This design was run with modified .lib files in place of the original ASAP7 PDK's. Gate delays, capacitances and power were changed (see the excerpt below), so these are not the results of the original ASAP7. The PDK's .lef, .gds and wire RC files are unchanged.

### config.mk
export PLATFORM = asap7
export DESIGN_NAME = lector_imagenes
export DESIGN_NICKNAME = d
export VERILOG_FILES = /design/src/rtl/imagenes_pkg.sv /design/src/rtl/memoria_imagenes.sv /design/src/rtl/lector_imagenes.sv
export SDC_FILE = /design/constraint.sdc
export NUM_CORES = 1
export LEC_CHECK = 0
export BUFFER_PORTS_ARGS = -buffer_cell BUFx2_ASAP7_75t_R
export CAP_MARGIN = 25
export CELL_PAD_IN_SITES_DETAIL_PLACEMENT = 0
export CELL_PAD_IN_SITES_GLOBAL_PLACEMENT = 1
export CORE_ASPECT_RATIO = 1.1
export CORE_UTILIZATION = 44
export CORNER = TC
export CTS_BUF_LIST = BUFx16f_ASAP7_75t_R
export CTS_CLUSTER_DIAMETER = 8
export CTS_CLUSTER_SIZE = 14
export DETAILED_ROUTE_END_ITERATION = 12
export PLACE_DENSITY = 0.92
export SLEW_MARGIN = 20
export SYNTH_ARGS = -nofsm -noshare
export SYNTH_HDL_FRONTEND = slang
export SYNTH_HIERARCHICAL = 1
export SYNTH_MINIMUM_KEEP_SIZE = 0
export SYNTH_SLANG_ARGS = --single-unit
export TC_NLDM_LIB_FILES = /design/modified/asap7sc7p5t_AO_RVT_TT_nldm_211120.lib /design/modified/asap7sc7p5t_INVBUF_RVT_TT_nldm_220122.lib /design/modified/asap7sc7p5t_OA_RVT_TT_nldm_211120.lib /design/modified/asap7sc7p5t_SIMPLE_RVT_TT_nldm_211120.lib /design/modified/asap7sc7p5t_SEQ_RVT_TT_nldm_220123.lib
### constraint.sdc
# times in ps, capacitances in fF
create_clock -name reloj -period 1162 [get_ports reloj]
set_clock_uncertainty 15 [all_clocks]
set_input_delay 174.3 -clock reloj [delete_from_list [all_inputs] [get_ports reloj]]
set_output_delay 174.3 -clock reloj [all_outputs]
set_load 5 [all_outputs]
### src/rtl/imagenes_pkg.sv
`default_nettype none
// imagenes_pkg: image identifiers, per-image colour table, write FSM encoding and ROM contents.
// Rev 1.0 -- initial release.
package imagenes_pkg;

  localparam logic [3:0] CALENDARIO = 4'd1;
  localparam logic [3:0] CRONO      = 4'd2;
  localparam logic [3:0] HORA       = 4'd3;
  localparam logic [3:0] AVATAR     = 4'd4;
  localparam logic [3:0] AM         = 4'd5;
  localparam logic [3:0] PM         = 4'd6;

  // Entry 0 is never displayed: image_id 0 always renders as background.
  localparam logic [0:15][11:0] COLOR_IMG = {
    12'h000, 12'hF80, 12'h0FF, 12'hFF0, 12'hF0F, 12'h8CF, 12'hFC8, 12'h0F0,
    12'hF00, 12'h00F, 12'hFFF, 12'h888, 12'h0F8, 12'h80F, 12'hF08, 12'h8F0
  };

  typedef enum logic [1:0] {
    ESPERA    = 2'd0,
    PENDIENTE = 2'd1,
    ESCRIBE   = 2'd2
  } estado_t;

  // Fixed store contents: image 0 all ones, other images an X per row with the id in bits 27:24.
  function automatic logic [31:0] rom_palabra(input logic [8:0] dir);
    logic [31:0] x;
    x = (32'h8000_0000 >> dir[4:0]) | (32'h0000_0001 << dir[4:0]);
    x[27:24] = x[27:24] ^ dir[8:5];
    return (dir[8:5] == 4'd0) ? 32'hFFFF_FFFF : x;
  endfunction

endpackage
`default_nettype wire

### src/rtl/memoria_imagenes.sv
`default_nettype none
// memoria_imagenes: 512-row bitmap store, synchronous read; writable RAM when
// LECTOR_IMAGENES_ESCRITURA_EN is defined, fixed ROM otherwise. Rev 1.0 -- initial release.
module memoria_imagenes
  import imagenes_pkg::*;
#(
  parameter int ANCHO_PAL = 32
) (
  input  logic                 reloj_i,
  input  logic [8:0]           rd_dir_i,
  output logic [ANCHO_PAL-1:0] rd_dato_o
`ifdef LECTOR_IMAGENES_ESCRITURA_EN
  ,
  input  logic                 we_i,
  input  logic [8:0]           wr_dir_i,
  input  logic [ANCHO_PAL-1:0] wr_dato_i
`endif
);

  logic [ANCHO_PAL-1:0] rd_dato_q;

`ifdef LECTOR_IMAGENES_ESCRITURA_EN
  logic [ANCHO_PAL-1:0] mem_q [512];

  // Read-before-write: a colliding read returns the word held before this edge.
  always_ff @(posedge reloj_i) begin
    if (we_i) mem_q[wr_dir_i] <= wr_dato_i;
    rd_dato_q <= mem_q[rd_dir_i];
  end
`else
  always_ff @(posedge reloj_i) begin
    rd_dato_q <= ANCHO_PAL'(rom_palabra(rd_dir_i));
  end
`endif

  assign rd_dato_o = rd_dato_q;

endmodule
`default_nettype wire

### src/rtl/lector_imagenes.sv
`default_nettype none
// lector_imagenes: two-stage bitmap-to-RGB444 pixel reader; LECTOR_IMAGENES_ESCRITURA_EN adds
// a blanking-only write port. Rev 1.0 -- initial release.
module lector_imagenes
  import imagenes_pkg::*;
#(
  parameter logic [11:0] COLOR_FONDO = 12'h000,
  parameter int          ANCHO_PAL   = 32
) (
  input  logic        reloj,
  input  logic        resetM,
  input  logic [8:0]  DIR_IM,
  input  logic [4:0]  px_h,
  input  logic        video_on,
  input  logic        wr_req,
  input  logic [8:0]  wr_addr,
  input  logic [31:0] wr_data,
  output logic        wr_ack,
  output logic [11:0] rgb,
  output logic        pix_on
);

  logic [ANCHO_PAL-1:0] rd_dato;
  logic [3:0]           id_q;
  logic [4:0]           px_q;
  logic                 von_q;
  logic [11:0]          rgb_q, rgb_d;
  logic                 pix_on_q, pix_on_d;
  logic [4:0]           col;

`ifdef LECTOR_IMAGENES_ESCRITURA_EN
  estado_t              estado_q;
  logic [8:0]           wdir_q;
  logic [ANCHO_PAL-1:0] wdato_q;
  logic                 wr_ack_q;
  logic                 we;

  // Address and data are latched on entry to ESCRIBE so the driver may update them while pending.
  always_ff @(posedge reloj or negedge resetM) begin
    if (!resetM) begin
      estado_q <= ESPERA;
      wdir_q   <= '0;
      wdato_q  <= '0;
      wr_ack_q <= 1'b0;
    end else begin
      wr_ack_q <= 1'b0;
      case (estado_q)
        ESPERA: begin
          if (wr_req) begin
            if (video_on) begin
              estado_q <= PENDIENTE;
            end else begin
              estado_q <= ESCRIBE;
              wdir_q   <= wr_addr;
              wdato_q  <= wr_data[ANCHO_PAL-1:0];
            end
          end
        end
        PENDIENTE: begin
          if (!video_on) begin
            estado_q <= ESCRIBE;
            wdir_q   <= wr_addr;
            wdato_q  <= wr_data[ANCHO_PAL-1:0];
          end
        end
        ESCRIBE: begin
          estado_q <= ESPERA;
          wr_ack_q <= 1'b1;
        end
        default: estado_q <= ESPERA;
      endcase
    end
  end

  assign we     = (estado_q == ESCRIBE);
  assign wr_ack = wr_ack_q;

  memoria_imagenes #(.ANCHO_PAL(ANCHO_PAL)) u_memoria (
    .reloj_i   (reloj),
    .rd_dir_i  (DIR_IM),
    .rd_dato_o (rd_dato),
    .we_i      (we),
    .wr_dir_i  (wdir_q),
    .wr_dato_i (wdato_q)
  );
`else
  logic unused_escritura;
  assign unused_escritura = ^{wr_req, wr_addr, wr_data};
  assign wr_ack           = 1'b0;

  memoria_imagenes #(.ANCHO_PAL(ANCHO_PAL)) u_memoria (
    .reloj_i   (reloj),
    .rd_dir_i  (DIR_IM),
    .rd_dato_o (rd_dato)
  );
`endif

  // Bit ANCHO_PAL-1 is the leftmost pixel of the tile.
  assign col = 5'(ANCHO_PAL - 1) - px_q;

  always_comb begin
    pix_on_d = von_q && (id_q != 4'd0) && rd_dato[col];
    rgb_d    = pix_on_d ? COLOR_IMG[id_q] : COLOR_FONDO;
  end

  always_ff @(posedge reloj or negedge resetM) begin
    if (!resetM) begin
      id_q     <= '0;
      px_q     <= '0;
      von_q    <= 1'b0;
      rgb_q    <= COLOR_FONDO;
      pix_on_q <= 1'b0;
    end else begin
      id_q     <= DIR_IM[8:5];
      px_q     <= px_h;
      von_q    <= video_on;
      rgb_q    <= rgb_d;
      pix_on_q <= pix_on_d;
    end
  end

  assign rgb    = rgb_q;
  assign pix_on = pix_on_q;

endmodule
`default_nettype wire

### asap7_excerpts/config.mk
# From asap7/config.mk (excerpt)
# The design's config.mk overrides what is set with ?=.
export DONT_USE_CELLS          = *x1p*_ASAP7* *xp*_ASAP7*
export DONT_USE_CELLS          += SDF* ICG*
export PLACE_DENSITY ?= 0.60
export MIN_ROUTING_LAYER       ?= M2
export MIN_CLK_ROUTING_LAYER   ?= M4
export MAX_ROUTING_LAYER       ?= M7
### asap7_excerpts/tech.lef
# From asap7/lef/asap7_tech_1x_201209.lef (excerpt)
LAYER M1
  TYPE ROUTING ;
  DIRECTION VERTICAL ;
  PITCH 0.036 ;
  WIDTH 0.018 ;
END M1
LAYER M2
  TYPE ROUTING ;
  DIRECTION HORIZONTAL ;
  WIDTH 0.018 ;
  PITCH 0.045 0.036 ;
END M2
LAYER M3
  TYPE ROUTING ;
  DIRECTION VERTICAL ;
  PITCH 0.036 ;
  WIDTH 0.018 ;
END M3
LAYER M4
  TYPE ROUTING ;
  DIRECTION HORIZONTAL ;
  PITCH 0.048 ;
  WIDTH 0.024 ;
END M4
LAYER M5
  TYPE ROUTING ;
  DIRECTION VERTICAL ;
  PITCH 0.048 ;
  WIDTH 0.024 ;
END M5
LAYER M6
  TYPE ROUTING ;
  DIRECTION HORIZONTAL ;
  PITCH 0.064 ;
  WIDTH 0.032 ;
END M6
LAYER M7
  TYPE ROUTING ;
  DIRECTION VERTICAL ;
  PITCH 0.064 ;
  WIDTH 0.032 ;
  TYPE ROUTING ;
  DIRECTION VERTICAL ;
END M7
# From asap7/lef/asap7sc7p5t_28_R_1x_220121a.lef (excerpt)
SITE asap7sc7p5t
  CLASS CORE ;
  SIZE 0.054 BY 0.270 ;
END asap7sc7p5t
### asap7_excerpts/setRC.tcl
# From asap7/setRC.tcl (excerpt)
# Resistance in kohm and capacitance in fF, per um of wire. Final timing uses extracted values instead.
set_layer_rc -layer M2 -resistance 4.62311E-02 -capacitance 1.84542E-01
set_layer_rc -layer M3 -resistance 3.63251E-02 -capacitance 1.53955E-01
set_layer_rc -layer M4 -resistance 2.03083E-02 -capacitance 1.89434E-01
set_layer_rc -layer M5 -resistance 1.93005E-02 -capacitance 1.71593E-01
set_layer_rc -layer M6 -resistance 1.18619E-02 -capacitance 1.76146E-01
set_layer_rc -layer M7 -resistance 1.25311E-02 -capacitance 1.47030E-01
set_wire_rc -signal -resistance 3.23151E-02 -capacitance 1.73323E-01
set_wire_rc -clock -resistance 5.13971E-02 -capacitance 1.44549E-01
### asap7_excerpts/modified/cells.lib
/* Modified .lib (not the original ASAP7 values) */
/* Excerpt of the modified library that the flow read. It holds, for a selection of cell families,
   the type with the most total area after synthesis of run 1. It also covers part of the worst
   setup path after synthesis of run 1. Some of that path's arcs have their delay table, with only
   the index points near the path's slews and loads. Where several tables fit an arc's edges, the
   slowest sets its delay; tables that set no delay on this path are left out. Further tables are
   examples, with their first few index points only. Units and nominal conditions, the same in each
   file, are given once. Other cells, attributes and tables are omitted. */
/* /design/modified/asap7sc7p5t_AO_RVT_TT_nldm_211120.lib (modified) */
library (asap7sc7p5t_AO_RVT_TT_nldm_211120) {
  delay_model : table_lookup;
  capacitive_load_unit (1,ff);
  leakage_power_unit : "1pW";
  time_unit : "1ps";
  voltage_unit : "1V";
  input_threshold_pct_fall : 50;
  input_threshold_pct_rise : 50;
  nom_voltage : 0.7;
  output_threshold_pct_fall : 50;
  output_threshold_pct_rise : 50;
  slew_lower_threshold_pct_fall : 10;
  slew_lower_threshold_pct_rise : 10;
  slew_upper_threshold_pct_fall : 90;
  slew_upper_threshold_pct_rise : 90;
  lu_table_template (delay_template_7x7_x1) {
    variable_1 : input_net_transition;
    variable_2 : total_output_net_capacitance;
  }
  power_lut_template (power_template_7x7_x1) {
    variable_1 : input_transition_time;
    variable_2 : total_output_net_capacitance;
  }
  cell (AO221x1_ASAP7_75t_R) {
    area : 0.1458;
    leakage_power () {
      value : 150.891;
    }
    pin (Y) {
      direction : output;
      function : "(A1 * A2) + (B1 * B2) + (C)";
      internal_power () {
        related_pin : "C";
        when : "(!A1 * !A2 * !B1 * !B2)";
        rise_power (power_template_7x7_x1) {
          index_1 ("5, 10, 20");
          index_2 ("0.72, 1.44");
          values ( \
            "0.0881317, 0.0916753", \
            "0.0860142, 0.0894058", \
            "0.0818955, 0.0843035" \
          );
        }
      }
    }
    pin (A1) {
      direction : input;
      capacitance : 0.594607;
    }
    pin (A2) {
      direction : input;
      capacitance : 0.551384;
    }
    pin (B1) {
      direction : input;
      capacitance : 0.652473;
    }
    pin (B2) {
      direction : input;
      capacitance : 0.611042;
    }
    pin (C) {
      direction : input;
      capacitance : 0.606889;
    }
  }
  cell (AO33x2_ASAP7_75t_R) {
    area : 0.1458;
    pin (Y) {
      direction : output;
      function : "(A1 * A2 * A3) + (B1 * B2 * B3)";
      timing () {
        related_pin : "B3";
        timing_sense : positive_unate;
        timing_type : combinational;
        when : "(A1 * A2 * !A3 * B1 * B2)";
        cell_fall (delay_template_7x7_x1) {
          index_1 ("10, 20, 40, 80");
          index_2 ("1.44, 2.88");
          values ( \
            "53.768, 59.1546", \
            "57.5862, 62.9855", \
            "65.9935, 71.3972", \
            "82.366, 87.8354" \
          );
        }
      }
    }
    pin (A1) {
      direction : input;
      capacitance : 0.620786;
    }
    pin (A2) {
      direction : input;
      capacitance : 0.540497;
    }
    pin (A3) {
      direction : input;
      capacitance : 0.582328;
    }
    pin (B1) {
      direction : input;
      capacitance : 0.662062;
    }
    pin (B2) {
      direction : input;
      capacitance : 0.589539;
    }
    pin (B3) {
      direction : input;
      capacitance : 0.616183;
    }
  }
}
/* /design/modified/asap7sc7p5t_INVBUF_RVT_TT_nldm_220122.lib (modified) */
library (asap7sc7p5t_INVBUF_RVT_TT_nldm_211120) {
  lu_table_template (delay_template_7x7_x1) {
    variable_1 : input_net_transition;
    variable_2 : total_output_net_capacitance;
  }
  cell (BUFx12f_ASAP7_75t_R) {
    area : 0.26244;
    pin (Y) {
      direction : output;
      function : "A";
      timing () {
        related_pin : "A";
        timing_sense : positive_unate;
        timing_type : combinational;
        cell_fall (delay_template_7x7_x1) {
          index_1 ("20, 40, 80, 160");
          index_2 ("5.76, 11.52, 23.04");
          values ( \
            "41.0827, 45.5633, 53.0296", \
            "52.4187, 57.0473, 64.7199", \
            "67.9404, 72.9469, 80.9645", \
            "89.1406, 94.6595, 103.428" \
          );
        }
      }
    }
    pin (A) {
      direction : input;
      capacitance : 3.02232;
    }
  }
  cell (BUFx2_ASAP7_75t_R) {
    area : 0.0729;
    leakage_power () {
      value : 309.687;
    }
    pin (Y) {
      direction : output;
      function : "A";
    }
    pin (A) {
      direction : input;
      capacitance : 0.68922;
    }
  }
  cell (INVx11_ASAP7_75t_R) {
    area : 0.18954;
    pin (Y) {
      direction : output;
      function : "!A";
      timing () {
        related_pin : "A";
        timing_sense : negative_unate;
        timing_type : combinational;
        cell_rise (delay_template_7x7_x1) {
          index_1 ("20, 40");
          index_2 ("5.76, 11.52, 23.04");
          values ( \
            "15.4873, 20.1147, 27.2491", \
            "20.4822, 26.8406, 36.4379" \
          );
        }
      }
    }
    pin (A) {
      direction : input;
      capacitance : 6.77613;
    }
  }
  cell (INVx1_ASAP7_75t_R) {
    area : 0.04374;
    leakage_power () {
      value : 94.1322;
    }
    pin (Y) {
      direction : output;
      function : "!A";
    }
    pin (A) {
      direction : input;
      capacitance : 0.663323;
    }
  }
}
/* /design/modified/asap7sc7p5t_OA_RVT_TT_nldm_211120.lib (modified) */
library (asap7sc7p5t_OA_RVT_TT_nldm_211120) {
  lu_table_template (delay_template_7x7_x1) {
    variable_1 : input_net_transition;
    variable_2 : total_output_net_capacitance;
  }
  cell (OA211x2_ASAP7_75t_R) {
    area : 0.11664;
    pin (Y) {
      direction : output;
      function : "(A1 * B * C) + (A2 * B * C)";
      timing () {
        related_pin : "A2";
        timing_sense : positive_unate;
        timing_type : combinational;
        cell_fall (delay_template_7x7_x1) {
          index_1 ("5, 10, 20");
          index_2 ("1.44, 2.88");
          values ( \
            "39.7628, 44.7655", \
            "41.4376, 46.4255", \
            "45.0998, 50.0821" \
          );
        }
      }
    }
    pin (A1) {
      direction : input;
      capacitance : 0.444164;
    }
    pin (A2) {
      direction : input;
      capacitance : 0.470386;
    }
    pin (B) {
      direction : input;
      capacitance : 0.358369;
    }
    pin (C) {
      direction : input;
      capacitance : 0.368053;
    }
  }
  cell (OAI21x1_ASAP7_75t_R) {
    area : 0.11664;
    leakage_power () {
      value : 208.727;
    }
    pin (Y) {
      direction : output;
      function : "(!A1 * !A2) + (!B)";
    }
    pin (A1) {
      direction : input;
      capacitance : 1.01228;
    }
    pin (A2) {
      direction : input;
      capacitance : 0.866772;
    }
    pin (B) {
      direction : input;
      capacitance : 1.13813;
    }
  }
}
/* /design/modified/asap7sc7p5t_SIMPLE_RVT_TT_nldm_211120.lib (modified) */
library (asap7sc7p5t_SIMPLE_RVT_TT_nldm_211120) {
  lu_table_template (delay_template_7x7_x1) {
    variable_1 : input_net_transition;
    variable_2 : total_output_net_capacitance;
  }
  power_lut_template (power_template_7x7_x1) {
    variable_1 : input_transition_time;
    variable_2 : total_output_net_capacitance;
  }
  cell (AND3x1_ASAP7_75t_R) {
    area : 0.08748;
    leakage_power () {
      value : 161.216;
    }
    pin (Y) {
      direction : output;
      function : "(A * B * C)";
      timing () {
        related_pin : "A";
        timing_sense : positive_unate;
        timing_type : combinational;
        cell_rise (delay_template_7x7_x1) {
          index_1 ("5, 10, 20");
          index_2 ("0.72, 1.44");
          values ( \
            "32.1977, 37.7578", \
            "34.1025, 39.7322", \
            "38.3157, 43.7835" \
          );
        }
      }
    }
    pin (A) {
      direction : input;
      capacitance : 0.778477;
    }
    pin (B) {
      direction : input;
      capacitance : 0.72998;
    }
    pin (C) {
      direction : input;
      capacitance : 0.729023;
    }
  }
  cell (NAND2x1_ASAP7_75t_R) {
    area : 0.08748;
    leakage_power () {
      value : 177.909;
    }
    pin (Y) {
      direction : output;
      function : "(!A) + (!B)";
      timing () {
        related_pin : "A";
        timing_sense : negative_unate;
        timing_type : combinational;
        cell_fall (delay_template_7x7_x1) {
          index_1 ("20, 40");
          index_2 ("0.72, 1.44");
          values ( \
            "21.2734, 26.2818", \
            "26.4448, 32.6182" \
          );
        }
      }
      internal_power () {
        related_pin : "B";
        rise_power (power_template_7x7_x1) {
          index_1 ("5, 10");
          index_2 ("0.72, 1.44");
          values ( \
            "0.139604, 0.145158", \
            "0.134112, 0.138463" \
          );
        }
      }
    }
    pin (A) {
      direction : input;
      capacitance : 1.0991;
    }
    pin (B) {
      direction : input;
      capacitance : 1.09927;
    }
  }
  cell (NOR3x2_ASAP7_75t_R) {
    area : 0.2916;
    leakage_power () {
      value : 327.901;
    }
    pin (Y) {
      direction : output;
      function : "(!A * !B * !C)";
      timing () {
        related_pin : "B";
        timing_sense : negative_unate;
        timing_type : combinational;
        cell_rise (delay_template_7x7_x1) {
          index_1 ("10, 20, 40, 80");
          index_2 ("1.44, 2.88, 5.76, 11.52");
          values ( \
            "19.0543, 23.3451, 31.7927, 48.4901", \
            "22.5379, 27.2059, 35.7101, 52.4101", \
            "27.124, 32.7161, 42.6335, 59.9006", \
            "32.8866, 40.1758, 52.4619, 72.7135" \
          );
        }
      }
    }
    pin (A) {
      direction : input;
      capacitance : 2.47645;
    }
    pin (B) {
      direction : input;
      capacitance : 2.42185;
    }
    pin (C) {
      direction : input;
      capacitance : 2.23412;
    }
  }
  cell (OR3x2_ASAP7_75t_R) {
    area : 0.10206;
    leakage_power () {
      value : 224.325;
    }
    pin (Y) {
      direction : output;
      function : "(A) + (B) + (C)";
      timing () {
        related_pin : "A";
        timing_sense : positive_unate;
        timing_type : combinational;
        cell_rise (delay_template_7x7_x1) {
          index_1 ("5, 10, 20");
          index_2 ("1.44, 2.88, 5.76");
          values ( \
            "16.4149, 19.8888, 26.2692", \
            "18.3028, 21.7697, 28.1521", \
            "21.8066, 25.2746, 31.6313" \
          );
        }
      }
    }
    pin (A) {
      direction : input;
      capacitance : 0.621033;
    }
    pin (B) {
      direction : input;
      capacitance : 0.578668;
    }
    pin (C) {
      direction : input;
      capacitance : 0.609494;
    }
  }
  cell (TIEHIx1_ASAP7_75t_R) {
    area : 0.04374;
    leakage_power () {
      value : 2.28853;
    }
    pin (H) {
      direction : output;
      function : "1";
    }
  }
}
/* /design/modified/asap7sc7p5t_SEQ_RVT_TT_nldm_220123.lib (modified) */
library (asap7sc7p5t_SEQ_RVT_TT_nldm_220123) {
  lu_table_template (delay_template_7x7) {
    variable_1 : input_net_transition;
    variable_2 : total_output_net_capacitance;
  }
  power_lut_template (passive_power_template_7x1) {
    variable_1 : input_transition_time;
  }
  cell (DFFASRHQNx1_ASAP7_75t_R) {
    area : 0.37908;
    leakage_power () {
      value : 554.026;
    }
    pin (QN) {
      direction : output;
      function : "IQN";
      timing () {
        related_pin : "CLK";
        timing_sense : non_unate;
        timing_type : rising_edge;
        cell_fall (delay_template_7x7) {
          index_1 ("5, 10, 20");
          index_2 ("2.88, 5.76, 11.52");
          values ( \
            "78.6428, 94.355, 119.644", \
            "80.6661, 96.3782, 121.673", \
            "84.5983, 100.313, 125.61" \
          );
        }
      }
    }
    pin (CLK) {
      direction : input;
      capacitance : 0.569366;
      internal_power () {
        when : "(!D * !RESETN * !SETN * !QN)";
        rise_power (passive_power_template_7x1) {
          index_1 ("5, 10, 20");
          values ( \
            "0.325757, 0.322212, 0.316258" \
          );
        }
      }
    }
    pin (D) {
      direction : input;
      capacitance : 0.690865;
    }
    pin (RESETN) {
      direction : input;
      capacitance : 0.909942;
    }
    pin (SETN) {
      direction : input;
      capacitance : 1.32772;
    }
    ff (IQN,IQNN) {
      clear : "!SETN";
      clocked_on : "CLK";
      next_state : "!D";
      preset : "!RESETN";
    }
  }
}
Results with the modified .lib:
[Cells and area after synthesis of run 1, for the excerpt's cell types]
Cells by type
  DFFASRHQNx1: count 18, area 6.823 um2
  NAND2x1: count 35, area 3.062 um2
  AO221x1: count 12, area 1.750 um2
  INVx1: count 37, area 1.618 um2
  BUFx2: count 22, area 1.604 um2
  AO33x2: count 8, area 1.166 um2
  AND3x1: count 12, area 1.050 um2
  OAI21x1: count 6, area 0.700 um2
  NOR3x2: count 2, area 0.583 um2
  OA211x2: count 5, area 0.583 um2
  BUFx12f: count 2, area 0.525 um2
  OR3x2: count 4, area 0.408 um2
  INVx11: count 1, area 0.190 um2
  TIEHIx1: count 1, area 0.044 um2
  types not in the excerpt (18): count 75, area 11.300 um2
  all cells: count 240, area 31.405 um2

[Cell delays on the worst setup path before layout of run 1]
No wires, ideal clock.
Launch
  kind: register -> register
  clock arrival at the launching flip-flop: 0.0 ps
Arc by arc
  DFFASRHQNx1: timing arc CLK->QN, edge in and out rise->fall, input transition 0.0 ps, output load 3.02 fF, arc delay 77.4 ps
  BUFx12f: timing arc A->Y, edge in and out fall->fall, input transition 45.7 ps, output load 14.67 fF, arc delay 61.4 ps
  INVx11: timing arc A->Y, edge in and out fall->rise, input transition 29.2 ps, output load 9.62 fF, arc delay 21.4 ps
  BUFx12f: timing arc A->Y, edge in and out rise->rise, input transition 24.0 ps, output load 10.99 fF, arc delay 44.7 ps
  NAND2x1: timing arc A->Y, edge in and out rise->fall, input transition 26.3 ps, output load 0.61 fF, arc delay 22.1 ps
  AO33x2: timing arc B3->Y, edge in and out fall->fall, input transition 25.2 ps, output load 0.47 fF, arc delay 56.1 ps
  OA211x2: timing arc A2->Y, edge in and out fall->fall, input transition 15.5 ps, output load 2.42 fF, arc delay 46.8 ps
  NOR3x2: timing arc B->Y, edge in and out fall->rise, input transition 23.9 ps, output load 5.67 fF, arc delay 36.8 ps
  OA211x2: timing arc B->Y, edge in and out rise->rise, input transition 49.5 ps, output load 1.55 fF, arc delay 46.8 ps
  BUFx6f: timing arc A->Y, edge in and out rise->rise, input transition 19.5 ps, output load 0.69 fF, arc delay 33.7 ps
At the end point
  arrival: 447.3 ps
  required time: 1123.7 ps
  path slack: 676.4 ps

Results with the modified .lib:
==> results.md, run 1 <==
- Status: complete, no violations
- Endpoints failing setup: 0
- Share of total power in the clock network: between 40% and 50%
- Period utilisation layout: 43.2%
- Crit Path Max Fanout: 17
- Routability congestion estimate: 0.532
- Netlist cell types: 32
- First-pass GRT wire length: 767 um
- Fmax: around 2.0 GHz
- Grt ovf: 0
- WL M3: roughly 220 um
- H-tree Lvls: 2
- CTS tree: done
- Sequential share of the synthesized area: 40.3%
- Worst Hold Class: in2reg
- Share of layout cells above drive strength 1: 31.0%
- Post-synth top cells: INVx1 (37), NAND2x1 (35), BUFx2 (22)
- Final WL: 442 um
- Routed wl M4: 49 um
- Crit path max-delay family: buffers and inverters
- Layout Nets: 326
- Setup repair after global routing missed its margin: false
- Post-synthesis compound-gate area fraction: 18.4%
- Skew-Pair Late Insertion Delay: 86 ps
- Max stage delay on crit path: 97 ps
- First DRT Iteration DRCs: between 50 and 60
- Simple-Gate Fraction of Synth Area: a little over a quarter
- Final ANT Viol Nets: 0
- Worst slew pin tran: 169 ps
- Peak-usage layer in the global routing report: M2
- Worst-path clk slew: 22 ps
- Rel. slew slack: 47.1%
- Adder-cell share of the synthesized area: 0%
- Leak: 49.5 nW
- Tot Pwr: roughly 0.12 mW
- Main combinational cell family by area after synthesis: simple AND/OR/NAND/NOR gates
- TritonCTS buffer count: 5
- Area Growth Syn to Fin: 14.7%
- Synth top area share: 21.7%
- M4 usage: 2.00%
- CP cell instances: BUFx3 > INVx11 > NAND2x1 > AO33x2 > OA211x2 > NOR3x2 > AND4x1
- Pin count of the biggest net entering global routing: 19
- Vias in the first global route: 1785
- CTS resizes: 0
- Core box area: about 69 um^2
- CP Buf/Inv Count: 2
- Switch Pwr: about 0.032 mW
- Pwr dens: 3450 nW/um^2
- Top cells by area, synth: DFFASRHQNx1 (22%), DFFHQNx1 (19%), NAND2x1 (9.7%), AO221x1 (5.6%), INVx1 (5.2%)
- Top FF cell, synth: DFFHQNx1
- Syn_area_per_cell: 0.131 um^2
- Setup TNS after final layout: 0 ps
- Number of post-CTS setup repair buffers: 0
- Vias: 1965
- Crit-path slowest cell: BUFx3
- Die ar.: 109 um^2
- Max-cap violations: 0
- Post-DP HPWL: 348 um
- Wl on M2: 164 um
- Most common cell in the netlist: INVx1
- Final min period: 502 ps
- VDD IR max: 0.00112 V
- Sw frac: 26.0%
- FP Rows: 32
- CP arrival: 549 ps
- Ys Warns: 33
- Mapped Cells: 240
- Cell Area, Synth: about 31 um^2
- Antenna diode count: 0
- Post-synthesis xor/xnor area fraction: 0%
- GR Util M2: 11.4%
- Initial Util: around 45%
- Chip height: 10.9 um
- Endpoints failing hold: 0
- Critical Path RT: 1209 ps
- Max-slew violation count: 0
- Endpoint type of the worst setup path: flop
- Internal cell power: 0.0920 mW
- Clock buffer depth: 2
- # IOs: 73
- Synth area leader: DFFASRHQNx1
- Reg power frac: 36.7%
- Flops & latches, synth: 38
- Clock root buffer: BUFx16f
- All-Layer GR Usage: roughly 5.2%
- CTS Sinks: 38
- DR pass1 iterations: 2
- # hold bufs at CTS: 0
- Combinational Power Share: 14.3%
- CP Class: reg2reg
- Post-synth ARST share: a little under half
- DR WL/cell: 1.33 um
- Die X: 10.1 um
- Residual DRC: 0
- M3 usage: between 10% and 20%
- I/O Buffers: 29
- CP startpoint kind: flop
- Post-DR vias/cell: 5.92
registers in the layout, indices dropped and copies added (netlist names):
register and cells:
px_q 5, id_q 4, pix_on 1, rgb 7
von_q 1, u_memoria/rd_dato_o 20
worst reg2reg max path, stage by stage, from the launching register on:
cell	delay [ps]
DFFASRHQNx1	72
BUFx3	97
INVx11	59
NAND2x1	35
AO33x2	60
OA211x2	47
NOR3x2	39
AND4x1	57
per-stage QoR:
stage | hold WS [ps] | worst slack [ps] | std cells | area, um^2 | util [%]
floorplan | 105 | 676 | 257 | 32.1 | -
CTS | 82.9 | 664 | 332 | 36.0 | 52.2
detailed placement | 114 | 666 | 324 | 33.7 | 48.8
finish | 84.0 | 660 | 332 | 36.0 | 52.2
global placement | 114 | 665 | 324 | 33.7 | 48.8
global route | 83.5 | 646 | 332 | 36.0 | 52.2
layout by cell type, fill, tap and decap left out, types with 7 or more instances in the layout:
cell type     n
AND3x1       12
INVx1        37
NAND2x1      35
BUFx2        29
AO21x1        8
AND2x2        7
DFFHQNx1     20
TIEHIx1      18
AO33x2        8
DFFASRHQNx1  18
AO221x1      12
final timing paths:
| kind | start | to | slack [ps] | depth (start not counted) |
|---|---|---|---|---|
| worst max-delay path | px_q[1]$_DFF_PN0_ | rgb[7]$_DFF_PN0_ | 660 | 7 |
| worst min-delay path | video_on | von_q$_DFF_PN0_ | 84 | 1 |
| worst max register to register | px_q[1]$_DFF_PN0_ | rgb[7]$_DFF_PN0_ | 660 | 7 |
| worst min register to register | von_q$_DFF_PN0_ | rgb[2]$_DFF_PN0_ | 110 | 3 |
| max in group asynchronous | resetM | px_q[0]$_DFF_PN0_ | 986 | 1 |
| min in group asynchronous | resetM | von_q$_DFF_PN0_ | 107 | 1 |
power by group through the flow:
| stage | Clock (mW) | Combinational, mW | Sequential, mW |
|---|---|---|---|
| after floorplan | 0 | 0.0162 | 0.0465 |
| after global placement | 0 | 0.0177 | 0.0471 |
| after detailed placement | 0 | 0.0178 | 0.0471 |
| after CTS | 0.0615 | 0.0178 | 0.0457 |
| after global routing | 0.0625 | 0.0186 | 0.0458 |
| final | 0.0608 | 0.0178 | 0.0457 |
layer usage:
layer	vias up	part of all wire, %
M4	13	11
M7	-	0
M6	0	0
M5	0	2.5
M2	1016	37
M3	105	49
M1	831	-
layout make-up:
cell class / instances / area [um^2]
tap: 64 / 1.87
sequential: 38 / 12.7
inverter: 41 / 2.06
timing repair buffer: 30 / 2.20
fill: 347 / 33.0
multi-input combinational: 132 / 14.1
clock buffer: 6 / 1.92
tie: 19 / 0.831
clock inverter: 2 / 0.379
kinds of logic after synthesis:
logic type / Yosys count
flops: 38
simple gates: 85
compound gates: 47
other cells: 2
buf+inv: 68
Power figures use the tool's default switching activity.
==> run 2, diff against run 1 <==
- CORE_UTILIZATION: 44 -> 40
- PLACE_DENSITY: 0.92 -> 0.86
- clock period: 1162 -> 480 ps (I/O delays scaled with it)
Results with the modified .lib:
==> run 2 against run 1 <==
Against the previous run: global-route usage rose by 0.060 points; worst hold slack got worse by 80 ps; sequential share of layout area fell by 0.93 points; wire length rose by 2.7%; count of clock-buffer cells in the layout did not move; fmax rose by 6.4%; worst setup slack got worse by 650 ps; largest power group unchanged; core utilization fell by 4.0 points; die area rose by 8.0%; critical path type unchanged; non-clock buffer count rose by 11; combinational power rose to 2.5 times the previous value; flip-flop and latch count did not move.
==> results.md, run 2 (synthesis results as in run 1) <==
- Endpoints failing hold: 0 (unchanged)
- CTS Sinks: 38 (unchanged)
- H-tree Lvls: 2 (unchanged)
- CP arrival: 519 ps (-30 ps)
- Pwr dens: 8160 nW/um^2 (+140%)
- CP Class: reg2reg
- Endpoint type of the worst setup path: flop
- Reg2Reg Launch Point: px_q[1]$_DFF_PN0_
- Final worst slack: 8.04 ps (-652 ps)
- Place WS: 12.1 ps (-654 ps)
- Die ar.: 118 um^2 (+8.0%)
- Initial Util: 40.9% (-4.6 points)
- Fmax: 2.12 GHz (+6.4%)
- Most frequent cells in the layout: BUFx2 (39), INVx1 (37), NAND2x1 (32), DFFHQNx1 (20)
- Grt ovf: 0 (unchanged)
- Vias in the first global route: 1893 (+6.1%)
- Post-route insts no fill: 347 (+4.5%)
- VDD IR max: 0.00216 V (+92%)
- FP Rows: 34 (+6.3%)
- Dpl cells: 329 (+1.5%)
- Core Util, Final: 48.1% (-4.0 points)
- Most common cell after layout, fill and taps aside: BUFx2
- Crit Path Max Fanout: 8 (-9)
- Rel. slew slack: 46.8% (-0.33 points)
- CP startpoint kind: flop
- Post-DR vias/cell: 5.83 (-1.5%)
- RR Endpoint: rgb[7]$_DFF_PN0_
- Clock buffer depth: 2 (unchanged)
- Pin count of the biggest net entering global routing: 19 (unchanged)
- R2r setup slk: 8 ps (-652 ps)
- Wl on M2: 175 um (+6.7%)
- First-pass GRT wire length: 812 um (+5.9%)
- # fillers: 407 (+17%)
- CTS tree: done
- Layout Nets: 337 (+3.4%)
- Routed wl M4: 41 um (-16%)
- Area Growth Syn to Fin: 17.8%
- R2R cell count: 6 (-1)
- Switch Pwr: 0.0777 mW (+140%)
- Die X: 10.4 um (+3.9%)
- Share of layout cells above drive strength 1: 34.8% (+3.8 points)
- First DRT Iteration DRCs: 33 (-40%)
- Reg power frac: 36.8% (about the same)
- Internal cell power: 0.224 mW (+140%)
- I/O Buffers: 29 (unchanged)
- Max-slew violation count: 0 (unchanged)
- DR pass1 iterations: 4 (+2)
- Final ANT Viol Nets: 0 (unchanged)
- Number of post-CTS setup repair buffers: 0 (unchanged)
- WL M3: 221 um (+1.8%)
- Status: complete, no violations
- Sequential cell area: 12.7 um^2 (unchanged)
- Sw frac: 25.8% (-0.22 points)
- Worst-path clk slew: 22 ps (about the same)
- Routability congestion estimate: 0.527 (-1.1%)
- Period utilisation layout: 98.3% (+55 points)
- TritonCTS buffer count: 5 (unchanged)
- Combinational Power Share: 15.0% (+0.7 points)
- Final min period: 472 ps (-30.1 ps)
- Setup repair after global routing missed its margin: true
- Antenna diode count: 0 (unchanged)
- Residual DRC: 0 (unchanged)
- Chip height: 11.3 um (+4.0%)
- All-Layer GR Usage: 5.25% (+0.060 points)
- Post-DP HPWL: 355 um (+1.8%)
- Endpoints failing setup: 0 (unchanged)
- Core box area: 76.8 um^2 (+11%)
- DR WL/cell: 1.31 um (-1.7%)
- # IOs: 73 (unchanged)
- Clock root buffer: BUFx16f
- Critical Path RT: 527 ps (-682 ps)
- Worst slew pin tran: 170 ps (+1.05 ps)
- Max reg flops: 20 (unchanged)
- Max-cap violations: 0 (unchanged)
- Leak: 52.0 nW (+5.1%)
- Footprint of the multi-input gates: 14.3 um^2 (+1.2%)
- Share of total power in the clock network: 48.2% (-0.7 points)
- Skew-Pair Late Insertion Delay: 86 ps (about the same)
- Final WL: 454 um (+2.7%)
- Vias: 2023 (+3.0%)
- Worst Hold Class: in2async
## run 2: cell types whose count changed in the layout (fill, tap and decap cells not counted)
cell and delta:
NAND2x1 -3, NAND2x2 +3, BUFx6f +2, BUFx2 +10, BUFx3 -1, INVx3 +1
CKINVDCx5p33 -1
## run 2: worst max-delay path by stage
stage	from	end	slack [ps]
floorplan	px_q[1]$_DFF_PN0_	rgb[3]$_DFF_PN0_	0.3
global placement	px_q[1]$_DFF_PN0_	rgb[7]$_DFF_PN0_	11
detailed placement	px_q[1]$_DFF_PN0_	rgb[7]$_DFF_PN0_	12
CTS	px_q[1]$_DFF_PN0_	rgb[7]$_DFF_PN0_	8
global route	px_q[1]$_DFF_PN0_	rgb[7]$_DFF_PN0_	-0.5
finish	px_q[1]$_DFF_PN0_	rgb[7]$_DFF_PN0_	8
## run 2: metal layers
layer | vias up | global-route usage [%] | part of all wire, %
M1 | 853 | - | -
M2 | 1049 | 11.6 | 39
M3 | 110 | 10.1 | 49
M4 | 11 | 1.71 | 9.0
M5 | 0 | 2.31 | 3.3
M6 | 0 | 0 | 0
M7 | - | 0 | 0
## run 2: worst max-delay path, stage by stage (launching register included)
cell,delay (ps)
DFFASRHQNx1,121
BUFx6f,82
NAND2x1,28
AO33x2,56
OA211x2,48
NOR3x2,39
AND4x1,55
## run 2: area by class of cell
class	count	share of cell area [%]
Tie cell	19	2.25
Inverter	41	5.56
Clock buffer	6	5.20
Tap cell	68	5.36
Clock inverter	2	0.355
Multi-Input combinational cell	132	38.6
Timing Repair Buffer	41	8.47
Sequential cell	38	34.2
## run 2: per-stage QoR
step	total power, mW	instance area [um^2]	setup TNS (ps)	hold slack [ps]
6_report	0.302	37.0	0	4.23
5_1_grt	0.309	37.0	-0.501	8.42
4_1_cts	0.303	36.9	0	5.53
3_5_place_dp	0.158	34.1	0	75.8
3_3_place_gp	0.158	34.1	0	75.7
2_1_floorplan	0.152	32.3	0	32.2
## run 2: power by group through the flow
stage               Sequential, mW  Clock [mW]  Combinational [mW]
CTS                          0.111       0.147              0.0451
floorplan                    0.113           0              0.0394
finish                       0.111       0.145              0.0451
detailed placement           0.115           0              0.0434
global route                 0.111       0.150              0.0475
global placement             0.115           0              0.0433
## run 2: repair_timing
action,CTS,global route
hold buffers,10,0
resized for setup,0,1
endpoints found under the hold margin,10,0
endpoints found under the setup margin,0,2
==> run 3, diff against run 2 <==
- ABC_AREA: unset -> 1
- CORE_UTILIZATION: 40 -> 38
- PLACE_DENSITY: 0.86 -> 0.83
- clock period: 480 -> 400 ps (I/O delays scaled with it)
Results with the modified .lib:
==> run 3 against run 2 <==
Against the previous run: the flow now finishes with violations (negative setup slack); highest routed layer unchanged; worst hold slack better by 3.9 ps; register-to-register slack worse by 19 ps; core utilization down 3.7 points; critical endpoint is now rgb[2]$_DFF_PN0_; final area up 15%; total power up 25%; sequential power up 19%; fmax up 15%; via count up 11%; cell count up 17%; worst setup slack worse by 19 ps.
==> results.md, run 3 <==
- R2R cell count: 7 (+1)
- Critical Path RT: 457 ps (-70 ps)
- Max-cap violations: 0 (unchanged)
- Leak: 55.9 nW (+7.6%)
- Crit-path slowest cell: DFFASRHQNx1
- Top cells by area, synth: DFFASRHQNx1 (18%), DFFHQNx1 (16%), OAI21x1 (13%), INVx1 (6.4%), OR3x1 (6.4%)
- Most common cell after layout, fill and taps aside: INVx1
- Initial Util: 38.7% (-2.2 points)
- Sequential share of the synthesized area: 34.2% (-6.1 points)
- Vias in the first global route: 2104 (+11%)
- CP startpoint kind: flop
- Reg2Reg Launch Point: px_q[0]$_DFF_PN0_
- R2r setup slk: -11 ps (-19 ps)
- Antenna diode count: 0 (unchanged)
- Flops & latches, synth: 38 (unchanged)
- Endpoints failing setup: 8 (+8)
- Setup TNS after final layout: -69.2 ps (-69.2 ps)
- Most frequent cells in the layout: INVx1 (54), OAI21x1 (42), BUFx2 (40), OR3x1 (27), DFFHQNx1 (20)
- Crit Path Max Fanout: 14 (+6)
- CP Class: reg2reg
- Switch Pwr: 0.104 mW (+34%)
- Share of total power in the clock network: 47.1% (-1.1 points)
- TritonCTS buffer count: 5 (unchanged)
- Number of post-CTS setup repair buffers: 0 (unchanged)
- Area Growth Syn to Fin: 14.9%
- Skew-Pair Late Insertion Delay: 86 ps (about the same)
- Chip height: 12.4 um (+9.4%)
- Vias: 2242 (+11%)
- DR pass1 iterations: 4 (unchanged)
- Failing checks: negative setup slack
- All-Layer GR Usage: 4.72% (-0.53 points)
- Clock buffer depth: 2 (unchanged)
- Clock root buffer: BUFx16f
- First DRT Iteration DRCs: 40 (+21%)
- Post-synth ARST share: 47.4% (unchanged)
- Endpoints failing hold: 0 (unchanged)
- Final ANT Viol Nets: 0 (unchanged)
- VDD IR max: 0.00338 V (+56%)
- Synth top area share: 18.4% (-3.3 points)
- Die X: 11.4 um (+9.2%)
- Layout Nets: 387 (+15%)
- Endpoint type of the worst setup path: flop
- Residual DRC: 0 (unchanged)
- RR Endpoint: rgb[2]$_DFF_PN0_
- Most Frequent Cell on Critical Path: OAI21x1
- Pwr dens: 8840 nW/um^2 (+8.4%)
- Fmax: 2.43 GHz (+15%)
- Top FF cell, synth: DFFHQNx1
- Max reg flops: 20 (unchanged)
- Sw frac: 27.7% (+1.9 points)
- Rel. slew slack: 44.3% (-2.5 points)
- First-pass GRT wire length: 899 um (+11%)
- Worst slew pin tran: 178 ps (+7.89 ps)
- Share of layout cells above drive strength 1: 25.2% (-9.5 points)
- Mapped Cells: 289 (+20%)
- Worst-path clk slew: 22 ps (about the same)
- Worst Hold Class: in2reg
- Routability congestion estimate: 0.539 (+2.5%)
- Post-synth top cells: INVx1 (54), OAI21x1 (42), OR3x1 (27)
- Combinational Power Share: 17.7% (+2.7 points)
- Ys Warns: 33 (unchanged)
- H-tree Lvls: 2 (unchanged)
- CTS Sinks: 38 (unchanged)
- Internal cell power: 0.272 mW (+21%)
- CTS resizes: 0 (unchanged)
- Post-DP HPWL: 417 um (+18%)
- Most common cell in the netlist: INVx1
- Worst hold slack: 8.17 ps (+3.94 ps)
- CP arrival: 468 ps (-51 ps)
- Final min period: 411 ps (-60.7 ps)
- Worst Setup EP: rgb[2]$_DFF_PN0_
- Post-DR vias/cell: 5.54 (-5.0%)
- Reg power frac: 35.2% (-1.6 points)
- # IOs: 73 (unchanged)
- Syn_area_per_cell: 0.128 um^2 (-2.0%)
- Setup repair after global routing missed its margin: true
- Status: finished with violations
- Pin count of the biggest net entering global routing: 21 (+2)
- Final WL: 515 um (+13%)
- Die ar.: 141 um^2 (+20%)
- Core box area: 95.8 um^2 (+25%)
- # fillers: 462 (+14%)
- Final worst slack: -11.3 ps (-19.3 ps)
- Cell Area, Synth: 37.0 um^2 (+18%)
- CP Launch Point: px_q[0]$_DFF_PN0_
- I/O Buffers: 29 (unchanged)
- Synth area leader: DFFASRHQNx1
- Max-slew violation count: 0 (unchanged)
- Grt ovf: 0 (unchanged)
- CTS tree: done
- Period utilisation layout: 103% (+4.5 points)
- FP Rows: 38 (+12%)
- CP cell instances: BUFx6f > OAI21x1 > AOI21x1 > OAI21x1 > AOI21x1 > OAI21x1 > NOR3x1
- Max stage delay on crit path: 93 ps (-29 ps)
- DR WL/cell: 1.27 um (-2.8%)
- Netlist cell types: 34 (+6.3%)
-- run 3: changes by cell type after synthesis, moves of 7 or more --
cell	delta
AOI21x1	+17
AO33x2	-8
OAI21x1	+36
INVx1	+17
NOR2x1	+15
OR3x1	+24
AO221x1	-12
NAND2x1	-30
NOR3x1	+7
AND3x1	-10
-- run 3: critical path: cells and delay by family (launching register included) --
| family | cells | cell delay [ps] |
|---|---|---|
| flops | 1 | 93 |
| simple gates | 1 | 42 |
| buf+inv | 1 | 77 |
| compound gates | 5 | 168 |
-- run 3: power groups by stage --
stage / sequential [mW] / combinational [mW] / clock, mW
2_1_floorplan: 0.136 / 0.0604 / 0
3_3_place_gp: 0.137 / 0.0643 / 0
3_5_place_dp: 0.137 / 0.0647 / 0
4_1_cts: 0.133 / 0.0668 / 0.179
5_1_grt: 0.133 / 0.0703 / 0.182
6_report: 0.132 / 0.0664 / 0.177
-- run 3: logic make-up (layout without fill, tap and decap cells) --
family	after synthesis	in the layout	share of synthesized area, %
flops	38	38	34.2
compound gates	72	72	22.5
simple gates	89	89	26.8
buf+inv	88	111	16.3
other cells	2	19	0.236
-- run 3: worst min-delay path by stage --
stage / start / depth (start not counted) / endpoint
6_report: video_on / 2 / von_q$_DFF_PN0_
3_5_place_dp: video_on / 1 / von_q$_DFF_PN0_
3_3_place_gp: video_on / 1 / von_q$_DFF_PN0_
5_1_grt: px_h[0] / 2 / px_q[0]$_DFF_PN0_
2_1_floorplan: resetM / 0 / id_q[0]$_DFF_PN0_
4_1_cts: px_h[0] / 2 / px_q[0]$_DFF_PN0_
-- run 3: routing by layer --
metal / track usage [%] / routed length [um] / vias up
M3: 9.99 / 269 / 84
M6: 0 / 0 / 0
M4: 1.25 / 28 / 17
M7: 0 / 0 / -
M5: 1.27 / 14 / 0
M1: - / - / 965
M2: 10.3 / 203 / 1176
-- run 3: through the flow --
step	total power [mW]	worst slack, ps	instance area [um^2]	utilization [%]	std cells
2_1_floorplan	0.196	-2.68	37.9	-	306
3_3_place_gp	0.201	-6.58	39.5	41.2	386
3_5_place_dp	0.201	-9.03	39.5	41.2	386
4_1_cts	0.378	-12.3	42.6	44.4	405
5_1_grt	0.385	-30.4	42.6	44.4	405
6_report	0.376	-11.3	42.6	44.4	405
-- run 3: cell type report --
cell class | instances | area (um^2) | share of cell area [%]
Multi-Input combinational cell | 161 | 18.3 | 43.1
Clock buffer | 6 | 1.92 | 4.52
Tie cell | 19 | 0.831 | 1.95
Clock inverter | 2 | 0.379 | 0.891
Tap cell | 76 | 2.22 | 5.21
Timing Repair Buffer | 46 | 3.56 | 8.36
Sequential cell | 38 | 12.7 | 29.7
Inverter | 57 | 2.67 | 6.27
-- run 3: repair_timing --
| item | 4_1_cts | 5_1_grt |
|---|---|---|
| setup endpoints to repair | 8 | 8 |
| hold buffers | 11 | 0 |
| endpoints found under the hold margin | 28 | 0 |
